**src/rtl/lvds_tx_scheduler_pkg.sv**
```systemverilog
// lvds_tx_pkg: shared state encoding, frame constants and frame builder for the LVDS transmit scheduler
package lvds_tx_pkg;
    typedef enum logic [1:0] {IDLE, PREPARE, TRANSMIT, END} state_t;
    localparam logic [1:0] SYNC_HI = 2'b10;
    localparam logic [1:0] SYNC_LO = 2'b01;
    localparam logic [12:0] CW_VAL = 13'h0FFF;
    localparam logic [31:0] MARKER_WORD = {SYNC_HI, 14'b0, SYNC_LO, 14'b0};
    function automatic logic [31:0] build_frame(input logic [12:0] i, input logic [12:0] q);
        return {SYNC_HI, i, 1'b1, SYNC_LO, q, 1'b0};
    endfunction
endpackage

```
**src/rtl/lvds_tx_scheduler_if.sv**
```systemverilog
// lvds_tx_scheduler_if: slot, control, generator and status signals of the transmit scheduler
interface lvds_tx_scheduler_if #(parameter int SAMPLE_W = 13);
    logic i_slot, i_transmit, i_abort, i_reg_cw;
    logic o_gen_enable, i_gen_valid, i_gen_last;
    logic [SAMPLE_W-1:0] i_gen_i, i_gen_q;
    logic [31:0] o_tx_data;
    logic o_busy, o_msg_done, o_overflow;
    logic [7:0] o_underrun_cnt;
    modport master (
        output i_slot, i_transmit, i_abort, i_reg_cw, i_gen_valid, i_gen_last, i_gen_i, i_gen_q,
        input o_gen_enable, o_tx_data, o_busy, o_msg_done, o_overflow, o_underrun_cnt
    );
    modport slave (
        input i_slot, i_transmit, i_abort, i_reg_cw, i_gen_valid, i_gen_last, i_gen_i, i_gen_q,
        output o_gen_enable, o_tx_data, o_busy, o_msg_done, o_overflow, o_underrun_cnt
    );
endinterface

```
**src/rtl/lvds_tx_scheduler_sample_buf.sv**
```systemverilog
// tx_sample_buf: one-entry sample holding register; a write while full is dropped and flagged sticky
module tx_sample_buf #(
    parameter int W = 27
) (
    input  logic         clk,
    input  logic         reset,
    input  logic         wr,
    input  logic [W-1:0] din,
    input  logic         rd,
    output logic         full,
    output logic [W-1:0] dout,
    output logic         overflow
);
    always_ff @(posedge clk) begin
        if (reset) begin
            full <= 1'b0;
            dout <= '0;
            overflow <= 1'b0;
        end else begin
            if (wr && full) overflow <= 1'b1;
            if (wr && !full) begin
                dout <= din;
                full <= 1'b1;
            end else if (rd) full <= 1'b0;
        end
    end
endmodule

```
**src/rtl/lvds_tx_scheduler.sv**
```systemverilog
// lvds_tx_scheduler: per word-slot choice of idle, I/Q data or end marker for the LVDS transmitter
module lvds_tx_scheduler
    import lvds_tx_pkg::*;
#(
    parameter int SAMPLE_W = 13,
    parameter int PREP_SLOTS = 4
) (
    input logic clk,
    input logic reset,
    lvds_tx_scheduler_if.slave bus
);
    state_t state;
    logic [3:0] cnt;
    logic slot_d, tx_d, start_pend, abort_pend, last_seen;
    logic slot_pe, buf_full, buf_last, buf_rd;
    logic [SAMPLE_W-1:0] buf_i, buf_q;
    logic [31:0] data_word;
    assign slot_pe = bus.i_slot && !slot_d;
    assign bus.o_busy = state != IDLE;
    assign buf_rd = slot_pe && state == PREPARE && !abort_pend && cnt == 4'(PREP_SLOTS - 1) && buf_full;
    assign data_word = bus.i_reg_cw ? build_frame(CW_VAL, CW_VAL) : build_frame(buf_i, buf_q);
    tx_sample_buf #(.W(2 * SAMPLE_W + 1)) u_buf (
        .clk(clk),
        .reset(reset),
        .wr(bus.i_gen_valid),
        .din({bus.i_gen_last, bus.i_gen_i, bus.i_gen_q}),
        .rd(buf_rd),
        .full(buf_full),
        .dout({buf_last, buf_i, buf_q}),
        .overflow(bus.o_overflow)
    );
    // Latches run every cycle; case branches below override them on slot strobes
    always_ff @(posedge clk) begin
        if (reset) begin
            state <= IDLE;
            cnt <= '0;
            slot_d <= 1'b0;
            tx_d <= 1'b0;
            start_pend <= 1'b0;
            abort_pend <= 1'b0;
            last_seen <= 1'b0;
            bus.o_tx_data <= '0;
            bus.o_gen_enable <= 1'b0;
            bus.o_msg_done <= 1'b0;
            bus.o_underrun_cnt <= '0;
        end else begin
            slot_d <= bus.i_slot;
            tx_d <= bus.i_transmit;
            bus.o_gen_enable <= 1'b0;
            bus.o_msg_done <= 1'b0;
            start_pend <= (start_pend && !(slot_pe && state == IDLE)) || (bus.i_transmit && !tx_d);
            abort_pend <= state != IDLE && (abort_pend || bus.i_abort);
            if (slot_pe) begin
                bus.o_tx_data <= '0;
                unique case (state)
                    IDLE: if (start_pend) begin
                        state <= PREPARE;
                        cnt <= '0;
                        last_seen <= 1'b0;
                        bus.o_gen_enable <= 1'b1;
                    end
                    PREPARE: if (abort_pend) begin
                        bus.o_tx_data <= MARKER_WORD;
                        state <= END;
                        abort_pend <= 1'b0;
                    end else if (cnt != 4'(PREP_SLOTS - 1)) cnt <= cnt + 4'd1;
                    else if (buf_full) begin
                        bus.o_tx_data <= data_word;
                        last_seen <= buf_last;
                        state <= TRANSMIT;
                    end else if (bus.o_underrun_cnt != 8'hFF) bus.o_underrun_cnt <= bus.o_underrun_cnt + 8'd1;
                    TRANSMIT: if (last_seen || abort_pend) begin
                        bus.o_tx_data <= MARKER_WORD;
                        state <= END;
                        abort_pend <= 1'b0;
                    end else begin
                        state <= PREPARE;
                        cnt <= '0;
                        bus.o_gen_enable <= 1'b1;
                    end
                    END: begin
                        state <= IDLE;
                        abort_pend <= 1'b0;
                        bus.o_msg_done <= 1'b1;
                    end
                endcase
            end
        end
    end
endmodule

```
**src/flat_wrapper.sv**
```systemverilog
// flat-port wrapper written by rule: the top's interface ports become plain ports
module lvds_tx_scheduler_flat import lvds_tx_pkg::*;
#(
    parameter int SAMPLE_W = 13,
    parameter int PREP_SLOTS = 4
)
  (clk, reset, bus_i_slot, bus_i_transmit, bus_i_abort, bus_i_reg_cw, bus_i_gen_valid, bus_i_gen_last, bus_i_gen_i, bus_i_gen_q, bus_o_gen_enable, bus_o_tx_data, bus_o_busy, bus_o_msg_done, bus_o_overflow, bus_o_underrun_cnt);
  lvds_tx_scheduler_if #(.SAMPLE_W(SAMPLE_W)) bus_i ();
  input logic clk;
  input logic reset;
  input wire logic [$bits(bus_i.i_slot)-1:0] bus_i_slot;
  input wire logic [$bits(bus_i.i_transmit)-1:0] bus_i_transmit;
  input wire logic [$bits(bus_i.i_abort)-1:0] bus_i_abort;
  input wire logic [$bits(bus_i.i_reg_cw)-1:0] bus_i_reg_cw;
  input wire logic [$bits(bus_i.i_gen_valid)-1:0] bus_i_gen_valid;
  input wire logic [$bits(bus_i.i_gen_last)-1:0] bus_i_gen_last;
  input wire logic [$bits(bus_i.i_gen_i)-1:0] bus_i_gen_i;
  input wire logic [$bits(bus_i.i_gen_q)-1:0] bus_i_gen_q;
  output wire logic [$bits(bus_i.o_gen_enable)-1:0] bus_o_gen_enable;
  output wire logic [$bits(bus_i.o_tx_data)-1:0] bus_o_tx_data;
  output wire logic [$bits(bus_i.o_busy)-1:0] bus_o_busy;
  output wire logic [$bits(bus_i.o_msg_done)-1:0] bus_o_msg_done;
  output wire logic [$bits(bus_i.o_overflow)-1:0] bus_o_overflow;
  output wire logic [$bits(bus_i.o_underrun_cnt)-1:0] bus_o_underrun_cnt;
  assign bus_i.i_slot = bus_i_slot;
  assign bus_i.i_transmit = bus_i_transmit;
  assign bus_i.i_abort = bus_i_abort;
  assign bus_i.i_reg_cw = bus_i_reg_cw;
  assign bus_i.i_gen_valid = bus_i_gen_valid;
  assign bus_i.i_gen_last = bus_i_gen_last;
  assign bus_i.i_gen_i = bus_i_gen_i;
  assign bus_i.i_gen_q = bus_i_gen_q;
  assign bus_o_gen_enable = bus_i.o_gen_enable;
  assign bus_o_tx_data = bus_i.o_tx_data;
  assign bus_o_busy = bus_i.o_busy;
  assign bus_o_msg_done = bus_i.o_msg_done;
  assign bus_o_overflow = bus_i.o_overflow;
  assign bus_o_underrun_cnt = bus_i.o_underrun_cnt;
  lvds_tx_scheduler #(.SAMPLE_W(SAMPLE_W), .PREP_SLOTS(PREP_SLOTS)) u_core (.clk(clk), .reset(reset), .bus(bus_i));
endmodule
```
**config.mk**
```make
export PLATFORM = asap7
export DESIGN_NAME = lvds_tx_scheduler_flat
export DESIGN_NICKNAME = d
export VERILOG_FILES = /design/src/rtl/lvds_tx_scheduler_pkg.sv /design/src/rtl/lvds_tx_scheduler_if.sv /design/src/rtl/lvds_tx_scheduler_sample_buf.sv /design/src/rtl/lvds_tx_scheduler.sv /design/src/flat_wrapper.sv
export SDC_FILE = /design/constraint.sdc
export NUM_CORES = 1
export LEC_CHECK = 0
export BUFFER_PORTS_ARGS = -buffer_cell BUFx2_ASAP7_75t_R
export CAP_MARGIN = 0
export CORE_UTILIZATION = 60
export CORNER = WC
export DETAILED_ROUTE_END_ITERATION = 6
export PLACE_DENSITY = 0.94
export SYNTH_ARGS = -nofsm -noshare
export SYNTH_HDL_FRONTEND = slang
export SYNTH_SLANG_ARGS = --single-unit
export TNS_END_PERCENT = 20
```
**constraint.sdc**
```tcl
# times in ps, capacitances in fF
create_clock -name clk -period 690 [get_ports clk]
set_input_delay 138 -clock clk [delete_from_list [all_inputs] [get_ports clk]]
set_output_delay 138 -clock clk [all_outputs]
set_load 10 [all_outputs]
```
==> results of run 1 <==
synthesized netlist by cell type:
cell      count
AND2x4        4
DFFHQNx1     78
OR5x1         1
NAND3x2       1
OR2x2         1
AND5x1        5
INVx1        52
XNOR2x1       3
AOI21x1      32
BUFx12f       2
AND4x2        1
AND3x1        6
BUFx6f        1
AND2x2        7
OA21x2       12
AO21x1       57
NAND2x1      31
NOR2x1        7
BUFx3         2
AND5x2        1
INVx2         1
OR4x1         3
OA211x2      32
AO221x1       1
OR3x1         8
BUFx2        57
NAND2x2       1
TIELOx1       1
NAND3x1       1
AOI211x1      4
AND4x1        4
AO32x1        2
power by group through the flow:
| stage | combinational [uW] | sequential [uW] | clock, uW |
|---|---|---|---|
| floorplan | 22.1 | 116 | 0 |
| CTS | 22.1 | 112 | 63.6 |
| finish | 22.2 | 112 | 63.6 |
| global route | 23.2 | 113 | 66.9 |
| global placement | 21.7 | 117 | 0 |
| detailed placement | 22.0 | 117 | 0 |
sequential cells by signal, summed over array words and instances, names as in the netlist, 2 cells and up:
name / cells
u_core.state: 2
u_core.bus.o_underrun_cnt: 8
u_core.bus.o_tx_data: 28
u_core.cnt: 4
u_core.u_buf.dout: 27
worst reg2reg max path: stages (launching register included):
cell and delay, ps:
DFFHQNx1 148, BUFx2 99, AND2x2 58, OA21x2 42, AND5x1 68, AND3x1 41, OA21x2 31
area by class of cell:
type	instances	share of cell area
clock buffers	13	0.02231
clock inverters	3	0.004762
inverters	53	0.04035
multi-input cells	225	0.4045
flip-flops and latches	78	0.3910
well taps	68	0.03409
tie cells	3	0.002256
repair buffers	80	0.1008
through the flow:
stage | hold slack [ps] | cells | area [um^2]
2_1_floorplan | 80.19 | 421 | 53.74
3_3_place_gp | 83.92 | 507 | 56.60
3_5_place_dp | 84.99 | 507 | 56.60
4_1_cts | 58.16 | 523 | 58.17
5_1_grt | 51.77 | 523 | 58.17
6_report | 58.15 | 523 | 58.17
how the worst min path moves through the flow:
stage	end	slack, ps	cells after the start
CTS	u_core.tx_d$_SDFF_PP0_	58	2
global route	u_core.tx_d$_SDFF_PP0_	52	2
detailed placement	u_core.bus.o_underrun_cnt[7]$_SDFFE_PP0P_	85	1
global placement	u_core.bus.o_underrun_cnt[7]$_SDFFE_PP0P_	84	1
floorplan	u_core.bus.o_underrun_cnt[7]$_SDFFE_PP0P_	80	1
finish	u_core.tx_d$_SDFF_PP0_	58	2
cell families after synthesis:
kind of cell / count (synthesis) / synth area share
AND/OR/NAND/NOR: 82 / 0.1538
flip-flops: 78 / 0.4239
AO/OA/AOI/OAI: 140 / 0.2750
XOR/XNOR: 3 / 0.009783
other: 1 / 0.0008152
buffers and inverters: 115 / 0.1367
metal layers:
metal  wire length [um]  up-vias
M7                    0        -
M6                    0        0
M5                   40        0
M4                   99       55
M3                  445      257
M2                  360     1878
M1                    -     1435
==> run metrics, run 1 <==
Stages on worst setup path 3; Row Count 34; # DRC 0; Yosys reg bits a little under 80; R2R Setup Slk between 150 and 200 ps; GP Congestion 0.5679; Post-Syn Instances about 420; status finished, final reports clean; Post-CTS Resized 0; post-synthesis sequential area ratio 0.4239; share of cells above drive strength 1 0.3473; Worst setup endpoint bus_o_busy; number of port buffers 74; Area Overhead vs Synth 8.425%; Fill cells between 400 and 500; Rel. slew slack 0.2119; RSZ-0062 raised after global routing no; total area of sequential cells 22.74 um^2; Die Y about 11 um; Yosys warnings 1; final hold violation count 0; WP data required 552 ps; Tcrit/Tclk final 0.7546; Hold Crit Start bus_i_transmit; WL/cell between 1.5 and 2 um; Flop pwr share 0.567; total power 198.1 uW; clk sinks 78; dpl ws 194.4 ps; Comb power frac 0.112; DRT Pass-1 Iters 4; H-tree levels 3; CP cell instances AND2x4 > INVx2 > BUFx2; Internal roughly 140 uW; Synth area leader DFFHQNx1; Leakage between 0.7 and 0.8 uW; final critical-path setup slack between 150 and 200 ps; Post-DP HPWL around 680 um; Setup crit start u_core.state[1]$_SDFFE_PP0P_; diode count 0; maximum vdd ir drop 1.079 mV; Worst Reg-to-Reg Cells 6; hold_buf cts 0; power density over cell area between 3000 and 4000 nW/um^2; postcts setup bufs 0; worst path bufs/invs 2; syn avg cell area 0.1281 um^2; Die Area roughly 130 um^2; max incr delay on CP between 100 and 150 ps; CTS tree done; CTS clk-pin slew, worst paths 65 ps; area occupied by multi-input gates ~24 um^2; commonest non-fill, non-tap cell in the layout BUFx2; largest net degree at the start of global routing 34; global-route wire length before repair 1.569 mm; M4 Use GR 0.03637; Cell variety after synth 32; Initial Utilization 0.6220; HP Class primary input to register; Ports 78; layer with the highest usage M2; CTS Buf Count 9; Longest Clk Path Bufs 2; Mapped Area about 54 um^2; Setup CP Type register to output pin; Clk pwr share 0.321; slowest cell on the critical path DFFHQNx1; die width ~11 um; Sw Ratio 0.2680; Max Fclk 1.920 GHz; Final Net Count between 400 and 500; vias in the first global route about 3,500; Finished Core Util 0.6744; clk_skew between 10 and 15 ps; M2 Track Usage GR 0.1993; Via Count ~3,600; Remaining Overflow, GRT 0; drt initial violations 94; P_sw 53.08 uW; MaxCap Viol Count 0; M3 Use GR 0.1739; later-pin clock latency in the skew report around 100 ps; worst r2r dst u_core.cnt[2]$_SDFFE_PP0P_; CTS root buf BUFx2; CP top delay family flip-flops; CP max FO 13; DR vias/cell roughly 6.9; Slew @ Worst Pin 252.2 ps; Final Max Slew Viols 0; Synth area leaders DFFHQNx1 (42%), AO21x1 (9.3%), BUFx2 (7.7%); final WL 946 um; min Tclk post-route roughly 520 ps; Worst setup SP type register; post-synth top area share 0.4239; Total Routing Usage GR 0.08976; TNS Setup 0 ps; Arr. time, crit path about 380 ps; most frequent cells in the layout BUFx2 (87), DFFHQNx1 (78), AO21x1 (57); CP endpoint kind output pin; antenna-violating nets left 0; count of final setup violators 0; Core Region about 86 um^2; worst r2r src u_core.slot_d$_SDFF_PP0_
Power figures use the tool's default switching activity.
==> inputs of run 2 (changes only) <==
Settings changed: CORE_UTILIZATION 60 to 56, PLACE_DENSITY 0.94 to 0.89.
Clock period 690 ps to 490 ps, I/O delays scaled along.
==> run 2 against run 1 <==
Compared with the run above: worst hold slack worse by 39 ps; cell count up 0.96%; clock-buffer cell count fell by 3; sequential power increased by 40%; die area rose by 5.9%; clock skew shrank 0.36 ps; total power increased by 44%; worst setup slack lost 140 ps.
==> run metrics, run 2 (same netlist as run 1, synthesis figures left out) <==
clk_skew roughly 10 ps; global-route wire length before repair roughly 1.6 mm; GP Congestion between 0.5 and 0.6; Worst Reg-to-Reg Cells 5; Stages on worst setup path 4; diode count 0; CP max FO 10; antenna-violating nets left 0; Via Count about 3,600; most frequent cells in the layout BUFx2 (89), DFFHQNx1 (78), AO21x1 (57); Worst setup SP type register; CTS Buf Count 9; CP top delay family buffers and inverters; R2R Setup Slk around 75 ps; Finished Core Util 0.6410; hold_buf cts 0; Core Region roughly 92 um^2; Internal approximately 200 uW; vias in the first global route around 3,600; share of cells above drive strength 1 0.3515; Initial Utilization 0.5841; max incr delay on CP between 90 and 100 ps; Longest Clk Path Bufs 2; worst r2r src u_core.cnt[2]$_SDFFE_PP0P_; slowest cell on the critical path DFFHQNx1; WL M3 roughly 440 um; CTS root buf BUFx2; Tcrit/Tclk final 0.9471; M2 WL about 350 um; total power 284.6 uW; Setup crit start u_core.state[0]$_SDFFE_PP0P_; Final Net Count between 400 and 500; die width about 12 um; DR vias/cell ~6.8; min Tclk post-route between 400 and 500 ps; status finished, final reports clean; count of final setup violators 0; Row Count 35; worst path bufs/invs 3; Final Max Slew Viols 0; CP cell instances BUFx2 > AND2x4 > INVx2 > BUFx2; Area Overhead vs Synth 9.729%; power density over cell area 4834 nW/um^2; drt initial violations 171; maximum vdd ir drop 1.955 mV; later-pin clock latency in the skew report 102 ps; HP Class primary input to register; Max Fclk 2.155 GHz; worst r2r dst u_core.bus.o_underrun_cnt[6]$_SDFFE_PP0P_; WL/cell 1.792 um; Post-DP HPWL roughly 670 um; number of port buffers 74; WL M4 around 110 um; clk sinks 78; postcts setup bufs 0; Leakage approximately 0.75 uW; CTS tree done; Largest register FFs 28; Worst setup endpoint bus_o_busy; Arr. time, crit path between 300 and 400 ps; Biggest register u_core.bus.o_tx_data; Rel. slew slack 0.2124; TNS Setup 0 ps; most frequent cell on the critical path BUFx2; Remaining Overflow, GRT 0; Sw Ratio 0.2793; Comb power frac 0.112; Post-CTS Resized 0; Hold Crit Start bus_i_transmit; WP data required between 300 and 400 ps; final hold violation count 0; commonest non-fill, non-tap cell in the layout BUFx2; Die Area around 140 um^2; DRT Pass-1 Iters 4; Setup CP Type register to output pin; # DRC 0; RSZ-0062 raised after global routing no; CTS clk-pin slew, worst paths ~63 ps; Ports 78; H-tree levels 3; Flop pwr share 0.553; Clk pwr share 0.335; largest net degree at the start of global routing 44; Slew @ Worst Pin 252.0 ps; MaxCap Viol Count 0; final WL roughly 950 um; Die Y roughly 12 um; P_sw between 70 and 80 uW; CP endpoint kind output pin; Total Routing Usage GR 0.08522; Top Registers u_core.bus.o_tx_data: 28 flops, u_core.u_buf.dout: 27 flops, u_core.bus.o_underrun_cnt: 8 flops
## run 2: cell count changes in the layout (fill, tap and decap cells not counted)
cell | before | now
BUFx10 | 2 | 0
INVx6 | 0 | 2
INVx5 | 2 | 1
BUFx6f | 0 | 1
BUFx2 | 87 | 89
BUFx4f | 2 | 0
BUFx24 | 0 | 1
CKINVDCx6p67 | 0 | 1
INVx3 | 1 | 2
## run 2: routing by layer
metal / GRT usage / vias up / part of all wire
M3: 0.1687 / 247 / 0.46
M4: 0.03547 / 44 / 0.12
M2: 0.1839 / 1873 / 0.37
M5: 0.03008 / 0 / 0.042
M6: 0 / 0 / 0
M1: - / 1438 / -
M7: 0 / - / 0
## run 2: stage by stage
stage / std cells / setup slack [ps] / hold WS (ps) / instance area (um^2)
3_3_place_gp: 512 / 64.27 / 85.39 / 56.95
3_5_place_dp: 512 / 58.42 / 84.44 / 56.95
5_1_grt: 528 / 8.714 / 9.779 / 58.87
2_1_floorplan: 421 / 74.56 / 80.19 / 53.74
6_report: 528 / 25.92 / 18.82 / 58.87
4_1_cts: 528 / 23.24 / 15.36 / 58.87
## run 2: cell type report
cell class | instances | area [um^2]
fill | 503 | 32.98
clock buffer | 10 | 1.094
timing repair buffer | 83 | 6.153
tie | 3 | 0.1312
multi-input combinational | 225 | 23.53
inverter | 53 | 2.347
sequential | 78 | 22.74
tap | 70 | 2.041
clock inverter | 6 | 0.8311
## run 2: power by group through the flow
stage / combinational (uW) / sequential (uW) / clock (uW)
2_1_floorplan: 31.0 / 163 / 0
3_5_place_dp: 31.8 / 163 / 0
3_3_place_gp: 31.5 / 163 / 0
4_1_cts: 31.9 / 157 / 96.0
5_1_grt: 33.4 / 158 / 101
6_report: 32.0 / 157 / 95.3
## run 2: worst register-to-register path: cells and delay by family (launching register included)
family	cells	stage delay, ps
simple gates	4	242
flops	1	110
xor+xnor	1	41
## run 2: how the worst min path moves through the flow
stage,endpoint,slack [ps],cells past startpoint
after floorplan,u_core.bus.o_underrun_cnt[7]$_SDFFE_PP0P_,80,1
final,u_core.tx_d$_SDFF_PP0_,19,2
after CTS,u_core.tx_d$_SDFF_PP0_,15,2
after global placement,u_core.bus.o_underrun_cnt[7]$_SDFFE_PP0P_,85,1
after detailed placement,u_core.bus.o_underrun_cnt[7]$_SDFFE_PP0P_,84,1
after global routing,u_core.tx_d$_SDFF_PP0_,10,2
==> inputs of run 3 (changes only) <==
Settings changed: CAP_MARGIN 0 to 25, REMOVE_ABC_BUFFERS set to 1.
==> run 3 against run 2 <==
Compared with the run above: worst setup slack got worse by 1.0 ps; die area did not move; core utilization rose by 0.27 points; sequential share of layout area fell by 0.16 points; largest power group unchanged.
==> run metrics, run 3 (same netlist as run 1, synthesis figures left out) <==
DR vias/cell between 6 and 7; final WL about 960 um; status finished, final reports clean; design area approximately 60 um^2; final hold violation count 0; DP Area about 57 um^2; WL M3 about 440 um; Area Overhead vs Synth 10.19%; Remaining Overflow, GRT 0; CP cell instances BUFx2 > AND2x4 > INVx2 > BUFx2; most frequent cells in the layout BUFx2 (89), DFFHQNx1 (78), AO21x1 (57); Worst setup SP type register; Flop pwr share 0.538; global-route wire length before repair 1.566 mm; hold_buf cts 0; WP data required around 400 ps; Setup CP Type register to output pin; CTS tree done; Sw Ratio 0.2628; HP Class primary input to register; Via Count roughly 3,600; Core Region approximately 90 um^2; maximum vdd ir drop 1.799 mV; Max Fclk 2.150 GHz; number of port buffers between 70 and 80; antenna-violating nets left 0; H-tree levels 3; clk sinks 78; die width approximately 12 um; power density over cell area a little under 5000 nW/um^2; Die Area 139.0 um^2; Post-CTS Resized 0; P_sw 76.87 uW; MaxCap Viol Count 0; count of final setup violators 0; RSZ-0062 raised after global routing no; Biggest register u_core.bus.o_tx_data; M2 WL roughly 360 um; Clk pwr share 0.353; Arr. time, crit path roughly 370 ps; # DRC 0; Longest Clk Path Bufs 2; Post-DP HPWL just under 700 um; most frequent cell on the critical path BUFx2; Final Net Count a little under 500; min Tclk post-route about 470 ps; largest net degree at the start of global routing 37; slowest cell on the critical path DFFHQNx1; CP endpoint kind output pin; postcts setup bufs 0; WL M4 around 120 um; WL/cell between 1.5 and 2 um; Rel. slew slack 0.2008; CTS Buf Count 9; CP max FO 10; GP Congestion between 0.5 and 0.6; Tcrit/Tclk final 0.9492; Slew @ Worst Pin between 200 and 300 ps; commonest non-fill, non-tap cell in the layout BUFx2; Comb power frac 0.109; clk_skew between 10 and 15 ps; Non-Filler Instances around 530; Total Routing Usage GR 0.08586; CTS clk-pin slew, worst paths ~65 ps; Finished Core Util 0.6437; Leakage 0.7594 uW; share of cells above drive strength 1 0.3529; max incr delay on CP roughly 93 ps; later-pin clock latency in the skew report 103 ps; Final Max Slew Viols 0; Row Count 35; Min Hold Slack 17.26 ps; diode count 0; vias in the first global route ~3,500; DRT Pass-1 Iters 4; Ports 78; Cells after DPL between 500 and 600; CTS root buf BUFx2; Initial Utilization 0.5841; drt initial violations approximately 140; Die Y roughly 12 um; Internal roughly 210 uW; Top Registers u_core.bus.o_tx_data: 28 flops, u_core.u_buf.dout: 27 flops, u_core.bus.o_underrun_cnt: 8 flops; Largest register FFs 28
[run 3: cell count changes in the layout (fill, tap and decap cells not counted), sizes merged]
| cell | change |
|---|---|
| BUF | +3 |
| INV | -2 |
[run 3: per-stage QoR]
step / total power (uW) / setup slack [ps] / TNS [ps]
after CTS: 292.8 / 25.16 / 0
final: 292.5 / 24.88 / 0
after detailed placement: 195.2 / 57.39 / 0
after global placement: 194.8 / 63.57 / 0
after floorplan: 184.9 / -19.29 / -69.89
after global routing: 300.2 / 10.81 / 0
[run 3: worst paths after layout]
kind | from | end | slack, ps | depth (start not counted)
setup / recovery | u_core.state[0]$_SDFFE_PP0P_ | bus_o_busy | 25 | 4
hold / removal | bus_i_transmit | u_core.tx_d$_SDFF_PP0_ | 17 | 2
setup reg to reg | u_core.abort_pend$_SDFF_PP0_ | u_core.bus.o_tx_data[29]$_SDFFE_PP0P_ | 53 | 5
hold reg to reg | u_core.bus.o_underrun_cnt[7]$_SDFFE_PP0P_ | u_core.bus.o_underrun_cnt[7]$_SDFFE_PP0P_ | 88 | 1
[run 3: final cells by class]
cell class / instances / area [um^2]
Clock buffer: 12 / 1.502
Tie cell: 3 / 0.1312
Tap cell: 70 / 2.041
Fill cell: 454 / 32.73
Timing Repair Buffer: 84 / 6.240
Multi-Input combinational cell: 225 / 23.53
Inverter: 53 / 2.347
Sequential cell: 78 / 22.74
Clock inverter: 4 / 0.5832
[run 3: power by group through the flow]
stage | Combinational (uW) | Sequential (uW) | Clock [uW]
after floorplan | 21.0 | 164 | 0
after global placement | 31.4 | 163 | 0
after detailed placement | 31.7 | 163 | 0
after CTS | 31.8 | 157 | 104
after global routing | 33.4 | 158 | 109
final | 31.8 | 157 | 103
[run 3: critical path, delay by kind of cell, from the launching register on]
| kind | cells | cell delay [ps] |
|---|---|---|
| AND/OR/NAND/NOR | 1 | 41 |
| buffers and inverters | 3 | 130 |
| flip-flops | 1 | 93 |
[run 3: per-layer routing]
| layer | up-vias | GRT usage | share of wire |
|---|---|---|---|
| M5 | 0 | 0.02708 | 0.037 |
| M6 | 0 | 0 | 0 |
| M3 | 236 | 0.1629 | 0.46 |
| M4 | 36 | 0.03895 | 0.12 |
| M1 | 1441 | - | - |
| M2 | 1925 | 0.1935 | 0.38 |
| M7 | - | 0 | 0 |
